$ cat src/rtl/ctrl_pkg.sv
// Shared definitions for the pipelined main control: opcodes, ALUop and
// write-back select encodings, the control bundle and the per-cycle pipeline action.
package ctrl_pkg;

  localparam logic [6:0] OP_R      = 7'b0110011;
  localparam logic [6:0] OP_IMM    = 7'b0010011;
  localparam logic [6:0] OP_LOAD   = 7'b0000011;
  localparam logic [6:0] OP_STORE  = 7'b0100011;
  localparam logic [6:0] OP_BRANCH = 7'b1100011;
  localparam logic [6:0] OP_JAL    = 7'b1101111;
  localparam logic [6:0] OP_JALR   = 7'b1100111;
  localparam logic [6:0] OP_LUI    = 7'b0110111;

  localparam logic [1:0] ALUOP_ADD    = 2'b00;
  localparam logic [1:0] ALUOP_BRANCH = 2'b01;
  localparam logic [1:0] ALUOP_FUNCT  = 2'b10;
  localparam logic [1:0] ALUOP_IMM    = 2'b11;

  localparam logic [1:0] WB_SEL_ALU = 2'b00;
  localparam logic [1:0] WB_SEL_MEM = 2'b01;
  localparam logic [1:0] WB_SEL_PC4 = 2'b10;
  localparam logic [1:0] WB_SEL_IMM = 2'b11;

  typedef struct packed {
    logic       alusrc;
    logic       branch;
    logic       jump;
    logic [1:0] aluop;
    logic       mem_read;
    logic       mem_write;
    logic       regwrite;
    logic [1:0] memtoreg;
  } ctrl_t;

  localparam ctrl_t CTRL_BUBBLE = '0;

  // Freeze outranks flush, which outranks a load-use stall.
  typedef enum logic [1:0] {
    ActNormal,
    ActStall,
    ActFlush,
    ActFreeze
  } pipe_act_e;

  // Opcodes that are only legal when the extended decode is enabled.
  function automatic logic is_ext_op(input logic [6:0] op);
    return (op == OP_IMM) || (op == OP_JAL) || (op == OP_JALR) || (op == OP_LUI);
  endfunction

endpackage

$ cat src/rtl/ctrl_decode.sv
// Combinational opcode decode into the control bundle, plus source-register
// usage flags and the illegal-opcode indication.
module ctrl_decode
  import ctrl_pkg::*;
#(
  parameter int unsigned EN_EXT = 1
) (
  input  logic [6:0] i_opcode,
  input  logic       i_rd_zero,
  output ctrl_t      o_ctrl,
  output logic       o_uses_rs1,
  output logic       o_uses_rs2,
  output logic       o_illegal
);

  ctrl_t w_ctrl;
  logic  w_uses_rs1;
  logic  w_uses_rs2;
  logic  w_illegal;

  always_comb begin
    w_ctrl     = CTRL_BUBBLE;
    w_uses_rs1 = 1'b0;
    w_uses_rs2 = 1'b0;
    w_illegal  = 1'b0;
    case (i_opcode)
      OP_R: begin
        w_ctrl.regwrite = 1'b1;
        w_ctrl.aluop    = ALUOP_FUNCT;
        w_uses_rs1      = 1'b1;
        w_uses_rs2      = 1'b1;
      end
      OP_IMM: begin
        w_ctrl.alusrc   = 1'b1;
        w_ctrl.regwrite = 1'b1;
        w_ctrl.aluop    = ALUOP_IMM;
        w_uses_rs1      = 1'b1;
      end
      OP_LOAD: begin
        w_ctrl.alusrc   = 1'b1;
        w_ctrl.mem_read = 1'b1;
        w_ctrl.regwrite = 1'b1;
        w_ctrl.memtoreg = WB_SEL_MEM;
        w_ctrl.aluop    = ALUOP_ADD;
        w_uses_rs1      = 1'b1;
      end
      OP_STORE: begin
        w_ctrl.alusrc    = 1'b1;
        w_ctrl.mem_write = 1'b1;
        w_ctrl.aluop     = ALUOP_ADD;
        w_uses_rs1       = 1'b1;
        w_uses_rs2       = 1'b1;
      end
      OP_BRANCH: begin
        w_ctrl.branch = 1'b1;
        w_ctrl.aluop  = ALUOP_BRANCH;
        w_uses_rs1    = 1'b1;
        w_uses_rs2    = 1'b1;
      end
      OP_JAL: begin
        w_ctrl.jump     = 1'b1;
        w_ctrl.regwrite = 1'b1;
        w_ctrl.memtoreg = WB_SEL_PC4;
      end
      OP_JALR: begin
        w_ctrl.jump     = 1'b1;
        w_ctrl.alusrc   = 1'b1;
        w_ctrl.regwrite = 1'b1;
        w_ctrl.memtoreg = WB_SEL_PC4;
        w_ctrl.aluop    = ALUOP_ADD;
        w_uses_rs1      = 1'b1;
      end
      OP_LUI: begin
        w_ctrl.alusrc   = 1'b1;
        w_ctrl.regwrite = 1'b1;
        w_ctrl.memtoreg = WB_SEL_IMM;
      end
      default: w_illegal = 1'b1;
    endcase

    if ((EN_EXT == 0) && is_ext_op(i_opcode)) begin
      w_ctrl     = CTRL_BUBBLE;
      w_uses_rs1 = 1'b0;
      w_uses_rs2 = 1'b0;
      w_illegal  = 1'b1;
    end

    // x0 is never written; the instruction itself still flows as valid.
    if (i_rd_zero) begin
      w_ctrl.regwrite = 1'b0;
    end
  end

  assign o_ctrl     = w_ctrl;
  assign o_uses_rs1 = w_uses_rs1;
  assign o_uses_rs2 = w_uses_rs2;
  assign o_illegal  = w_illegal;

endmodule

$ cat src/rtl/pipe_ctrl_unit.sv
// Pipelined main control: decode, ID/EX, EX/MEM and MEM/WB control registers,
// load-use stall, redirect flush, memory freeze and saturating event counters.
module pipe_ctrl_unit
  import ctrl_pkg::*;
#(
  parameter int unsigned REG_ADDR_W = 5,
  parameter int unsigned ALUOP_W    = 2,
  parameter int unsigned CNT_W      = 16,
  parameter int unsigned EN_EXT     = 1
) (
  input  logic                  clk,
  input  logic                  rst_n,
  input  logic                  i_id_valid,
  input  logic [6:0]            i_id_opcode,
  input  logic [REG_ADDR_W-1:0] i_id_rs1,
  input  logic [REG_ADDR_W-1:0] i_id_rs2,
  input  logic [REG_ADDR_W-1:0] i_id_rd,
  input  logic                  i_ex_redirect,
  input  logic                  i_mem_busy,
  output logic                  o_pc_write,
  output logic                  o_ifid_write,
  output logic                  o_ifid_flush,
  output logic                  o_id_illegal,
  output logic                  o_ex_valid,
  output logic                  o_ex_alusrc,
  output logic                  o_ex_branch,
  output logic                  o_ex_jump,
  output logic [ALUOP_W-1:0]    o_ex_aluop,
  output logic [REG_ADDR_W-1:0] o_ex_rd,
  output logic                  o_mem_valid,
  output logic                  o_mem_read,
  output logic                  o_mem_write,
  output logic [REG_ADDR_W-1:0] o_mem_rd,
  output logic                  o_wb_valid,
  output logic                  o_wb_regwrite,
  output logic [1:0]            o_wb_memtoreg,
  output logic [REG_ADDR_W-1:0] o_wb_rd,
  output logic [CNT_W-1:0]      o_stall_cnt,
  output logic [CNT_W-1:0]      o_flush_cnt
);

  localparam logic [CNT_W-1:0] CNT_MAX = '1;

  ctrl_t     w_dec;
  logic      w_uses_rs1;
  logic      w_uses_rs2;
  logic      w_dec_illegal;
  logic      w_rd_zero;
  logic      w_load_use;
  pipe_act_e w_act;

  ctrl_t                 w_ex_ctrl_d;
  logic                  w_ex_valid_d;
  logic [REG_ADDR_W-1:0] w_ex_rd_d;

  // ID/EX
  logic                  r_ex_valid;
  ctrl_t                 r_ex_ctrl;
  logic [REG_ADDR_W-1:0] r_ex_rd;
  // EX/MEM
  logic                  r_mem_valid;
  logic                  r_mem_read;
  logic                  r_mem_write;
  logic                  r_mem_regwrite;
  logic [1:0]            r_mem_memtoreg;
  logic [REG_ADDR_W-1:0] r_mem_rd;
  // MEM/WB
  logic                  r_wb_valid;
  logic                  r_wb_regwrite;
  logic [1:0]            r_wb_memtoreg;
  logic [REG_ADDR_W-1:0] r_wb_rd;

  logic [CNT_W-1:0] r_stall_cnt;
  logic [CNT_W-1:0] r_flush_cnt;

  assign w_rd_zero = (i_id_rd == '0);

  ctrl_decode #(
    .EN_EXT (EN_EXT)
  ) u_decode (
    .i_opcode   (i_id_opcode),
    .i_rd_zero  (w_rd_zero),
    .o_ctrl     (w_dec),
    .o_uses_rs1 (w_uses_rs1),
    .o_uses_rs2 (w_uses_rs2),
    .o_illegal  (w_dec_illegal)
  );

  always_comb begin
    w_load_use = i_id_valid && r_ex_valid && r_ex_ctrl.mem_read && (r_ex_rd != '0) &&
                 ((w_uses_rs1 && (i_id_rs1 == r_ex_rd)) ||
                  (w_uses_rs2 && (i_id_rs2 == r_ex_rd)));
  end

  always_comb begin
    if (i_mem_busy) begin
      w_act = ActFreeze;
    end else if (i_ex_redirect) begin
      w_act = ActFlush;
    end else if (w_load_use) begin
      w_act = ActStall;
    end else begin
      w_act = ActNormal;
    end
  end

  // Stalls, flushes and illegal opcodes all insert an all-zero bubble.
  always_comb begin
    w_ex_valid_d = (w_act == ActNormal) && i_id_valid && !w_dec_illegal;
    w_ex_ctrl_d  = w_ex_valid_d ? w_dec : CTRL_BUBBLE;
    w_ex_rd_d    = w_ex_valid_d ? i_id_rd : '0;
  end

  assign o_pc_write   = (w_act == ActNormal) || (w_act == ActFlush);
  assign o_ifid_write = (w_act == ActNormal) || (w_act == ActFlush);
  assign o_ifid_flush = (w_act == ActFlush);
  assign o_id_illegal = i_id_valid && w_dec_illegal;

  always_ff @(posedge clk or negedge rst_n) begin
    if (!rst_n) begin
      r_ex_valid     <= 1'b0;
      r_ex_ctrl      <= CTRL_BUBBLE;
      r_ex_rd        <= '0;
      r_mem_valid    <= 1'b0;
      r_mem_read     <= 1'b0;
      r_mem_write    <= 1'b0;
      r_mem_regwrite <= 1'b0;
      r_mem_memtoreg <= '0;
      r_mem_rd       <= '0;
      r_wb_valid     <= 1'b0;
      r_wb_regwrite  <= 1'b0;
      r_wb_memtoreg  <= '0;
      r_wb_rd        <= '0;
    end else if (w_act != ActFreeze) begin
      r_ex_valid     <= w_ex_valid_d;
      r_ex_ctrl      <= w_ex_ctrl_d;
      r_ex_rd        <= w_ex_rd_d;
      r_mem_valid    <= r_ex_valid;
      r_mem_read     <= r_ex_ctrl.mem_read;
      r_mem_write    <= r_ex_ctrl.mem_write;
      r_mem_regwrite <= r_ex_ctrl.regwrite;
      r_mem_memtoreg <= r_ex_ctrl.memtoreg;
      r_mem_rd       <= r_ex_rd;
      r_wb_valid     <= r_mem_valid;
      r_wb_regwrite  <= r_mem_regwrite;
      r_wb_memtoreg  <= r_mem_memtoreg;
      r_wb_rd        <= r_mem_rd;
    end
  end

  always_ff @(posedge clk or negedge rst_n) begin
    if (!rst_n) begin
      r_stall_cnt <= '0;
      r_flush_cnt <= '0;
    end else begin
      if ((w_act == ActStall) && (r_stall_cnt != CNT_MAX)) begin
        r_stall_cnt <= r_stall_cnt + CNT_W'(1);
      end
      if ((w_act == ActFlush) && (r_flush_cnt != CNT_MAX)) begin
        r_flush_cnt <= r_flush_cnt + CNT_W'(1);
      end
    end
  end

  assign o_ex_valid    = r_ex_valid;
  assign o_ex_alusrc   = r_ex_ctrl.alusrc;
  assign o_ex_branch   = r_ex_ctrl.branch;
  assign o_ex_jump     = r_ex_ctrl.jump;
  assign o_ex_aluop    = ALUOP_W'(r_ex_ctrl.aluop);
  assign o_ex_rd       = r_ex_rd;
  assign o_mem_valid   = r_mem_valid;
  assign o_mem_read    = r_mem_read;
  assign o_mem_write   = r_mem_write;
  assign o_mem_rd      = r_mem_rd;
  assign o_wb_valid    = r_wb_valid;
  assign o_wb_regwrite = r_wb_regwrite;
  assign o_wb_memtoreg = r_wb_memtoreg;
  assign o_wb_rd       = r_wb_rd;
  assign o_stall_cnt   = r_stall_cnt;
  assign o_flush_cnt   = r_flush_cnt;

endmodule
$ cat config.mk
export PLATFORM = asap7
export DESIGN_NAME = pipe_ctrl_unit
export DESIGN_NICKNAME = d
export VERILOG_FILES = /design/src/rtl/ctrl_pkg.sv /design/src/rtl/ctrl_decode.sv /design/src/rtl/pipe_ctrl_unit.sv
export SDC_FILE = /design/constraint.sdc
export NUM_CORES = 1
export LEC_CHECK = 0
export ABC_CLOCK_PERIOD_IN_PS = 330
export BUFFER_PORTS_ARGS = -buffer_cell BUFx2_ASAP7_75t_R
export CAP_MARGIN = 15
export CORE_MARGIN = 1
export CORE_UTILIZATION = 40
export CORNER = TC
export CTS_CLUSTER_DIAMETER = 30
export CTS_CLUSTER_SIZE = 10
export DETAILED_ROUTE_END_ITERATION = 8
export GPL_ROUTABILITY_DRIVEN = 0
export MAX_ROUTING_LAYER = M5
export PLACE_DENSITY = 0.62
export SLEW_MARGIN = 30
export SYNTH_ARGS = -nofsm -noshare
export SYNTH_HDL_FRONTEND = slang
export SYNTH_HIERARCHICAL = 1
export SYNTH_MINIMUM_KEEP_SIZE = 0
export SYNTH_SLANG_ARGS = --single-unit
$ cat constraint.sdc
# times in ps, capacitances in fF
create_clock -name clk -period 330 [get_ports clk]
set_clock_uncertainty 10 [all_clocks]
set_input_delay 16.5 -clock clk [delete_from_list [all_inputs] [get_ports clk]]
set_output_delay 16.5 -clock clk [all_outputs]
set_load 3 [all_outputs]
==> summary.md, run 1 <==
| Metric | Value |
|---|---|
| Status | complete, no violations |
| FFs w/ async S/R, synth | 100% |
| Grt ovf | 0 |
| Setup crit end kind | output port |
| Wire length on M2 | 415 um |
| Register area | 25.8 um^2 |
| Max_cap viols | 0 |
| DR pass1 iterations | 4 |
| Max Freq | 3140 MHz |
| Leak | 48.6 nW |
| Normalized max-slew margin | 52.6% |
| Sink Count | 68 |
| I/O pins | 91 |
| GR Util M3 | 13.7% |
| R2r startpoint | o_ex_rd[3] |
| Core area | 130 um^2 |
| Grt peak-use layer | M2 |
| GRT Overall Usage | 9.34% |
| Width of the chip | 13.6 um |
| Setup violators final | 0 |
| RSZ-0062 raised after global routing | false |
| Worst Hold Class | primary input to flip-flop |
| M4 usage | 2.24% |
| Crit share post-route | 96.5% |
| Layout net count | 574 |
| WS Path Type | flip-flop to output port |
| Avg Cell Area, Syn | 0.148 um^2 |
| Via count | 3857 |
| Inserted Clock Buffers | 9 |
| Ys flop type | DFFASRHQNx1 |
| M2 track demand over resource | 16.5% |
| Root Buffer | BUFx4 |
| Rows | 42 |
| Crit path arrival time | 292 ps |
| Vias in the first global route | 3627 |
| Synth cell types | 39 |
| YS warnings | 33 |
| Mapped Area | 53.6 um^2 |
| CP Launch Type | flip-flop |
| First-pass GRT wire length | 1690 um |
| Synth top area share | 48.1% |
| M3 wire length | 499 um |
| Final HPWL DP | 794 um |
| Hold Slack | 2.92 ps |
| Pre-CTS WS | 17.6 ps |
| Drt via density | 6.07 |
| Worst skew pair latency | 61 ps |
| Endpoints failing hold | 0 |
| Synthesized flop and latch total | 68 |
| Initial Util | 41.1% |
| Pins Over Slew Limit | 0 |
| WHS Path Cells | 4 |
| Largest net degree at the start of global routing | 51 |
| R2R Setup Slk | 17 ps |
| Fin crit period | 319 ps |
| Reg2reg end | o_stall_cnt[6] |
| Commonest non-fill, non-tap cell in the layout | BUFx2 |
| CP required | 304 ps |
| Clock slew at reported path FFs | 21 ps |
| Most frequent cells in the layout | BUFx2 (114), INVx1 (73), DFFASRHQNx1 (68), TIEHIx1 (68), OA21x2 (29) |
| Area grow syn2layout | 27.5% |
| Hold-critical path endpoint | o_ex_rd[1] |
| Post-Synthesis Cells | 361 |
| Reg2Reg Depth | 5 |
| # DRC | 0 |
| Drt wl/cell | 1.66 um |
| Routed Wire Length | 1050 um |
| Bufs on Longest Clock Path | 2 |
| Die height | 13.6 um |
| Detail Route Antenna Nets | 0 |
| Min setup slack post-route | 11.5 ps |
| Post-Route Setup TNS | 0 ps |
| Sequential element share of the synthesized area | 48.1% |
| Share of cells above drive strength 1 | 38.7% |
| Post-synth top area cell | DFFASRHQNx1 |
| Final core occ | 52.3% |
| Area of placed instances | 65.1 um^2 |
| TritonCTS clock tree | done |
| Area occupied by multi-input gates | 22.8 um^2 |
| H-tree depth | 3 |
| DIE AREA | 184 um^2 |
| Fillers | 703 |
| Port bufs | 90 |
| Top cells by area, synth | DFFASRHQNx1 (48%), INVx1 (6.0%), OA21x2 (5.5%), XNOR2x1 (4.9%), NAND2x1 (4.1%) |
| Initial DRC Count | 71 |
| Fin area | 68.3 um^2 |
| Worst VDD drop | 2600 uV |
| M4 wire length | 80 um |
| Tightest Pin Transition | 152 ps |
| Antenna cell count | 0 |
| Min-delay src | i_id_rd[1] |
| CP Max Fanout | 4 |
| PwrDens | 8880 nW/um^2 |
what timing repair did:
action	in CTS	in global routing
endpoints found under the setup margin	2	0
resized for setup	0	0
setup buffers	1	0
hold endpoints to repair	39	4
hold buffers	17	4
worst max-delay path, cell delays in order (launching register included):
cell         delay, ps
DFFASRHQNx1         78
XOR2x2              42
AND4x1              34
AOI22x1             16
OA21x2              33
BUFx2               27
through the flow:
| stage | instances | power (W) |
|---|---|---|
| final | 635 | 0.000606 |
| after detailed placement | 598 | 0.000446 |
| after global routing | 635 | 0.000629 |
| after CTS | 631 | 0.000611 |
| after global placement | 598 | 0.000444 |
| after floorplan | 428 | 0.000374 |
area by class of cell:
class | count | area share (%)
Clock buffer | 14 | 2.22
Clock inverter | 1 | 0.107
Inverter | 75 | 4.98
Multi-Input combinational cell | 201 | 33.4
Sequential cell | 68 | 37.8
Tap cell | 84 | 3.59
Tie cell | 68 | 4.36
Timing Repair Buffer | 124 | 13.6
logic make-up after synthesis:
logic type | synth area share, %
AOI/OAI and AO/OA | 12.2
xor gates and xnor gates | 10.7
buffers and inverters | 9.23
DFF | 48.1
other | 0.0817
and+or+nand+nor | 19.7
flip-flops by register name, summed over array words and instances, names as in the netlist, 2 cells and up:
| signal | count |
|---|---|
| o_ex_aluop | 2 |
| r_mem_memtoreg | 2 |
| o_wb_memtoreg | 2 |
| o_wb_rd | 5 |
| o_mem_rd | 5 |
| o_ex_rd | 5 |
| r_ex_ctrl | 5 |
| o_flush_cnt | 16 |
| o_stall_cnt | 16 |
worst max-delay path by stage:
stage / cells past startpoint / from / endpoint / slack, ps
2_1_floorplan: 6 / o_ex_rd[3] / o_stall_cnt[2] / 30
3_3_place_gp: 5 / o_ex_rd[3] / o_stall_cnt[10] / 22
3_5_place_dp: 5 / o_ex_rd[3] / o_stall_cnt[6] / 18
4_1_cts: 5 / o_ex_rd[3] / o_pc_write / 10
5_1_grt: 5 / o_ex_rd[3] / o_pc_write / 2
6_report: 5 / o_ex_rd[3] / o_pc_write / 11
layer usage:
| metal | share of wire, % | vias up |
|---|---|---|
| M1 | - | 1463 |
| M2 | 39 | 2100 |
| M3 | 47 | 228 |
| M4 | 7.6 | 66 |
| M5 | 5.5 | 0 |
| M6 | 0 | 0 |
| M7 | 0 | - |
power by group:
part / leakage, nW / switching [W] / internal (W)
Sequential: 11.0 / 0.0000210 / 0.000215
Combinational: 35.6 / 0.000111 / 0.0000967
Clock: 1.90 / 0.0000813 / 0.0000817
Total: 48.6 / 0.000213 / 0.000393
synth_stat cells, types with 10 or more instances:
cell / instances
INVx1: 73
DFFASRHQNx1: 68
OA21x2: 29
NAND2x1: 25
AO32x1: 17
OR4x1: 15
XNOR2x1: 15
AND2x2: 14
AND3x1: 12
NOR2x1: 12
BUFx2: 10
Note: power is estimated with default switching activity, not from simulation.
==> run 2, diff against run 1 <==
CORE_UTILIZATION = 55   (was 40)
PLACE_DENSITY = 0.8   (was 0.62)
==> run 2 against run 1 <==
Sequential cell count unchanged. Cell count down 2.0%. Non-clock buffer count down 1. Maximum frequency down 2.5%. Die area down 24%. Sequential share of layout area up 0.28 points. First-iteration DRC count up 80%. Clock power about the same. Cell area down 0.75%. Critical endpoint is now o_ifid_write. Highest routed layer unchanged.
==> summary.md, run 2 (synthesized netlist as in run 1, its figures left out) <==
| Metric | Value |
|---|---|
| Die height | 11.9 um |
| DR pass1 iterations | 4 |
| Core area | 95.5 um^2 |
| DIE AREA | 141 um^2 |
| Power Internal | 0.000380 W |
| Clock power share | 27.0% |
| Buf/Inv on CP | 1 |
| Fillers | 534 |
| Final core occ | 70.9% |
| Tightest Pin Transition | 207 ps |
| Area grow syn2layout | 26.5% |
| Share of cells above drive strength 1 | 38.5% |
| Area occupied by multi-input gates | 22.8 um^2 |
| Via count | 3866 |
| Sink Count | 68 |
| CP required | 304 ps |
| Crit path cell chain | XOR2x2, AND4x1, AOI22x1, OA21x2, BUFx2 |
| CP max stage cell | DFFASRHQNx1 |
| Leak | 48.6 nW |
| Net Sw Power | 0.000216 W |
| Commonest non-fill, non-tap cell in the layout | BUFx2 |
| # DRC | 0 |
| Rows | 36 |
| Crit path arrival time | 300 ps |
| Crit share post-route | 99.0% |
| Setup crit end kind | output port |
| Layout net count | 573 |
| Detail Route Antenna Nets | 0 |
| Slowest Stage Delay on Critical Path | 81 ps |
| Sw Share | 36.3% |
| Initial DRC Count | 128 |
| Inserted Clock Buffers | 9 |
| Endpoints failing hold | 0 |
| Root Buffer | BUFx2 |
| Worst VDD drop | 3400 uV |
| Final HPWL DP | 759 um |
| Combinational share of power | 32.8% |
| Routed Wire Length | 1020 um |
| Width of the chip | 11.9 um |
| First-pass GRT wire length | 1710 um |
| Vias in the first global route | 3754 |
| WS Path Type | flip-flop to output port |
| Setup violators final | 0 |
| Reg2reg end | o_stall_cnt[6] |
| H-tree depth | 3 |
| Grt ovf | 0 |
| Crit. Startpoint | o_ex_rd[3] |
| RSZ-0062 raised after global routing | true |
| Register area | 25.8 um^2 |
| R2R Setup Slk | 14 ps |
| R2r startpoint | o_ex_rd[3] |
| Design Power | 0.000596 W |
| PwrDens | 8800 nW/um^2 |
| Clock slew at reported path FFs | 35 ps |
| Largest net degree at the start of global routing | 69 |
| Crit-path leading delay family | flip-flops |
| Fin crit period | 327 ps |
| Normalized max-slew margin | 35.3% |
| Worst skew pair latency | 64 ps |
| Initial Util | 56.1% |
| I/O pins | 91 |
| Part of the power in registers | 40.1% |
| Worst Hold Class | primary input to async pin |
| Antenna cell count | 0 |
| GRT Overall Usage | 12.2% |
| TritonCTS clock tree | done |
| Reg2Reg Depth | 5 |
| Bufs on Longest Clock Path | 2 |
| Max_cap viols | 0 |
| Pins Over Slew Limit | 0 |
| Status | complete, no violations |
| Most frequent cells in the layout | BUFx2 (121), INVx1 (73), DFFASRHQNx1 (68), TIEHIx1 (68), OA21x2 (29) |
| Drt wl/cell | 1.64 um |
| Port bufs | 90 |
| Max Freq | 3060 MHz |
| CP Launch Type | flip-flop |
| Drt via density | 6.22 |
| CP Max Fanout | 6 |
## run 2: cell types whose count changed in the layout (fill, tap and decap cells not counted)
cell    before  now
BUFx4        9    0
INVx4        0    2
BUFx3       12   11
INVx3        1    0
BUFx10       1    2
BUFx6f       1    0
BUFx2      114  121
BUFx8        1    2
## run 2: routing by layer
layer	GRT usage (%)	wire length (um)	up-vias
M4	2.62	95	72
M7	-	0	-
M2	20.7	359	2069
M1	-	-	1468
M3	18.7	500	257
M5	3.98	69	0
M6	-	0	0
## run 2: worst min-delay path: stages
cell	delay [ps]
BUFx2	13
BUFx2	16
BUFx3	78
## run 2: final cells by class
class / count / share of cell area, %
Clock buffer: 13 / 2.09
Tap cell: 72 / 3.10
Inverter: 75 / 5.01
Multi-Input combinational cell: 201 / 33.6
Timing Repair Buffer: 123 / 13.5
Clock inverter: 2 / 0.258
Sequential cell: 68 / 38.0
Tie cell: 68 / 4.39
## run 2: repair_timing
| item | CTS | global route |
|---|---|---|
| pin swaps | 1 | 1 |
| gates resized for setup | 0 | 0 |
| hold endpoints to repair | 65 | 0 |
| setup buffers | 2 | 0 |
| setup endpoints to repair | 2 | 2 |
| hold buffers | 22 | 0 |
## run 2: power groups by stage
| stage | clock network, W | registers (W) | logic (W) |
|---|---|---|---|
| after floorplan | 0 | 0.000248 | 0.000127 |
| after global placement | 0 | 0.000245 | 0.000190 |
| after detailed placement | 0 | 0.000246 | 0.000192 |
| after CTS | 0.000163 | 0.000239 | 0.000197 |
| after global routing | 0.000169 | 0.000241 | 0.000206 |
| final | 0.000161 | 0.000239 | 0.000196 |
## run 2: how the worst max path moves through the flow
stage / to / slack (ps) / cells past startpoint
5_1_grt: o_pc_write / -8 / 5
4_1_cts: o_pc_write / 1 / 5
6_report: o_ifid_write / 3 / 5
3_5_place_dp: o_stall_cnt[3] / 15 / 5
3_3_place_gp: o_stall_cnt[3] / 23 / 5
2_1_floorplan: o_stall_cnt[2] / 30 / 6
## run 2: through the flow
stage	area [um^2]	instances	hold WS (ps)	setup slack, ps	setup TNS, ps
CTS	67.8	622	2.83	1.43	0
detailed placement	64.4	583	34.6	15.5	0
finish	67.8	622	3.39	3.41	0
global route	67.8	622	1.61	-8.45	-16.7
global placement	64.4	583	34.8	23.1	0
floorplan	56.5	428	-14.7	30.4	0
==> run 3, diff against run 2 <==
CORE_UTILIZATION = 35   (was 55)
PLACE_DENSITY = 0.56   (was 0.8)
==> run 3 against run 2 <==
Setup slack gained 4.9 ps. Power grew 5.3%. First-iteration DRC count grew 6.3%. Routed wire length grew 12%. Maximum frequency grew 1.5%. Register-to-register slack gained 4 ps. Global-route usage shrank 3.2 points. Critical path depth is the same. Cell area grew 2.2%. Via count grew 2.5%. Worst hold slack gained 1.5 ps. Non-clock buffer count grew 7. Critical endpoint unchanged.
==> summary.md, run 3 (synthesized netlist as in run 1, its figures left out) <==
| Metric | Value |
|---|---|
| Normalized max-slew margin | 54.9% |
| Crit path arrival time | 295 ps |
| Area grow syn2layout | 29.3% |
| Crit path cell chain | XOR2x2, AND4x1, AOI22x1, OA21x2, BUFx2 |
| Area of placed instances | 65.4 um^2 |
| DIE AREA | 207 um^2 |
| Via count | 3963 |
| Worst VDD drop | 2190 uV |
| Crit. Startpoint | o_ex_rd[3] |
| Die height | 14.4 um |
| Largest net degree at the start of global routing | 51 |
| RSZ-0062 raised after global routing | true |
| Tightest Pin Transition | 144 ps |
| Routed Wire Length | 1150 um |
| Inserted Clock Buffers | 9 |
| Fin crit period | 322 ps |
| Buf/Inv on CP | 1 |
| Commonest non-fill, non-tap cell in the layout | BUFx2 |
| Width of the chip | 14.4 um |
| Vias in the first global route | 3639 |
| Pins Over Slew Limit | 0 |
| Fillers | 766 |
| Setup violators final | 0 |
| Setup crit end kind | output port |
| Worst Hold Class | primary input to flip-flop |
| Antenna cell count | 0 |
| Rows | 45 |
| Post-Layout Cell Count | 648 |
| Worst skew pair latency | 62 ps |
| Final HPWL DP | 850 um |
| Status | complete, no violations |
| Initial Util | 35.8% |
| CP Max Fanout | 5 |
| M4 wire length | 91 um |
| Reg2Reg Depth | 5 |
| Detail Route Antenna Nets | 0 |
| GRT Overall Usage | 9.03% |
| Port bufs | 90 |
| CP Launch Type | flip-flop |
| Clock slew at reported path FFs | 21 ps |
| Cts repair resizes | 0 |
| Sink Count | 68 |
| Critical path destination | o_ifid_write |
| Layout net count | 580 |
| Drt via density | 6.12 |
| CP required | 304 ps |
| Core area | 150 um^2 |
| Root Buffer | BUFx4 |
| DR pass1 iterations | 3 |
| Most frequent cells in the layout | BUFx2 (117), INVx1 (73), DFFASRHQNx1 (68), TIEHIx1 (68), OA21x2 (29) |
| Grt ovf | 0 |
| CP Depth | 5 |
| Initial DRC Count | 136 |
| WS Path Type | flip-flop to output port |
| Crit-path leading delay family | flip-flops |
| Inst Count DP | 605 |
| TritonCTS clock tree | done |
| M3 wire length | 530 um |
| Endpoints failing hold | 0 |
| Max Freq | 3110 MHz |
| R2r startpoint | o_ex_rd[3] |
| Crit share post-route | 97.5% |
| First-pass GRT wire length | 1820 um |
| Slowest Stage Delay on Critical Path | 77 ps |
| # DRC | 0 |
| R2R Setup Slk | 19 ps |
| Wire length on M2 | 483 um |
| I/O pins | 91 |
| H-tree depth | 3 |
| Share of cells above drive strength 1 | 39.4% |
| PwrDens | 9060 nW/um^2 |
| Reg2reg end | o_stall_cnt[6] |
| Bufs on Longest Clock Path | 2 |
| Fin area | 69.3 um^2 |
| CP max stage cell | DFFASRHQNx1 |
| Leak | 50.2 nW |
| Drt wl/cell | 1.77 um |
| Max_cap viols | 0 |
-- run 3: changes by cell type in the layout (fill, tap and decap cells not counted) --
cell    change
BUFx10      -1
BUFx2       -4
BUFx3       +3
BUFx8       +1
BUFx4       +9
INVx4       -2
BUFx6f      +2
-- run 3: where the power goes --
group	switching, W	leakage [nW]	internal, W
clock	0.0000816	2.30	0.000100
combinational	0.000113	36.8	0.0000970
sequential	0.0000204	11.0	0.000215
total	0.000215	50.2	0.000412
-- run 3: layout make-up --
cell class	count	area, um^2	area share, %
clock buffer	16	1.87	2.69
sequential	68	25.8	37.2
tie	68	2.97	4.29
inverter	75	3.40	4.90
tap	90	2.62	3.79
timing repair buffer	130	9.83	14.2
multi-input combinational	201	22.8	32.9
-- run 3: how the worst min path moves through the flow --
stage	from	endpoint	slack [ps]	depth (start not counted)
3_3_place_gp	i_id_rd[1]	o_ex_rd[1]	35	2
2_1_floorplan	rst_n	o_ex_aluop[0]	-15	0
3_5_place_dp	i_id_rd[3]	o_ex_rd[3]	35	2
5_1_grt	i_id_opcode[6]	o_ex_jump	1	3
6_report	i_id_opcode[6]	o_ex_jump	5	3
4_1_cts	i_id_opcode[2]	o_ex_jump	1	3
-- run 3: per-layer routing --
| layer | share of wire (%) | vias to the layer above | GRT usage (%) |
|---|---|---|---|
| M1 | - | 1479 | - |
| M2 | 42 | 2195 | 16.7 |
| M3 | 46 | 236 | 12.5 |
| M4 | 7.9 | 53 | 2.13 |
| M5 | 3.7 | 0 | 2.90 |
| M6 | 0 | 0 | - |
| M7 | 0 | - | - |
-- run 3: worst register-to-register path, stage by stage, from the launching register on --
cell,delay [ps]
DFFASRHQNx1,77
AND5x1,40
OR5x1,53
AO31x2,40
OR5x1,59
XNOR2x1,15
-- run 3: timing repair --
action | 4_1_cts | 5_1_grt
hold endpoints to repair | 39 | 1
setup buffers | 3 | 0
endpoints found under the setup margin | 2 | 2
hold buffers | 23 | 1
pin swaps | 1 | 1
-- run 3: through the flow --
step | TNS (ps) | setup WS [ps] | utilization [%] | hold slack [ps] | power, W
floorplan | 0 | 30.4 | - | -14.7 | 0.000374
global placement | 0 | 26.0 | 43.7 | 34.8 | 0.000446
detailed placement | 0 | 18.8 | 43.7 | 34.8 | 0.000447
CTS | 0 | 6.22 | 46.3 | 1.21 | 0.000633
global route | -2.16 | -1.22 | 46.3 | 1.14 | 0.000652
finish | 0 | 8.32 | 46.3 | 4.93 | 0.000628
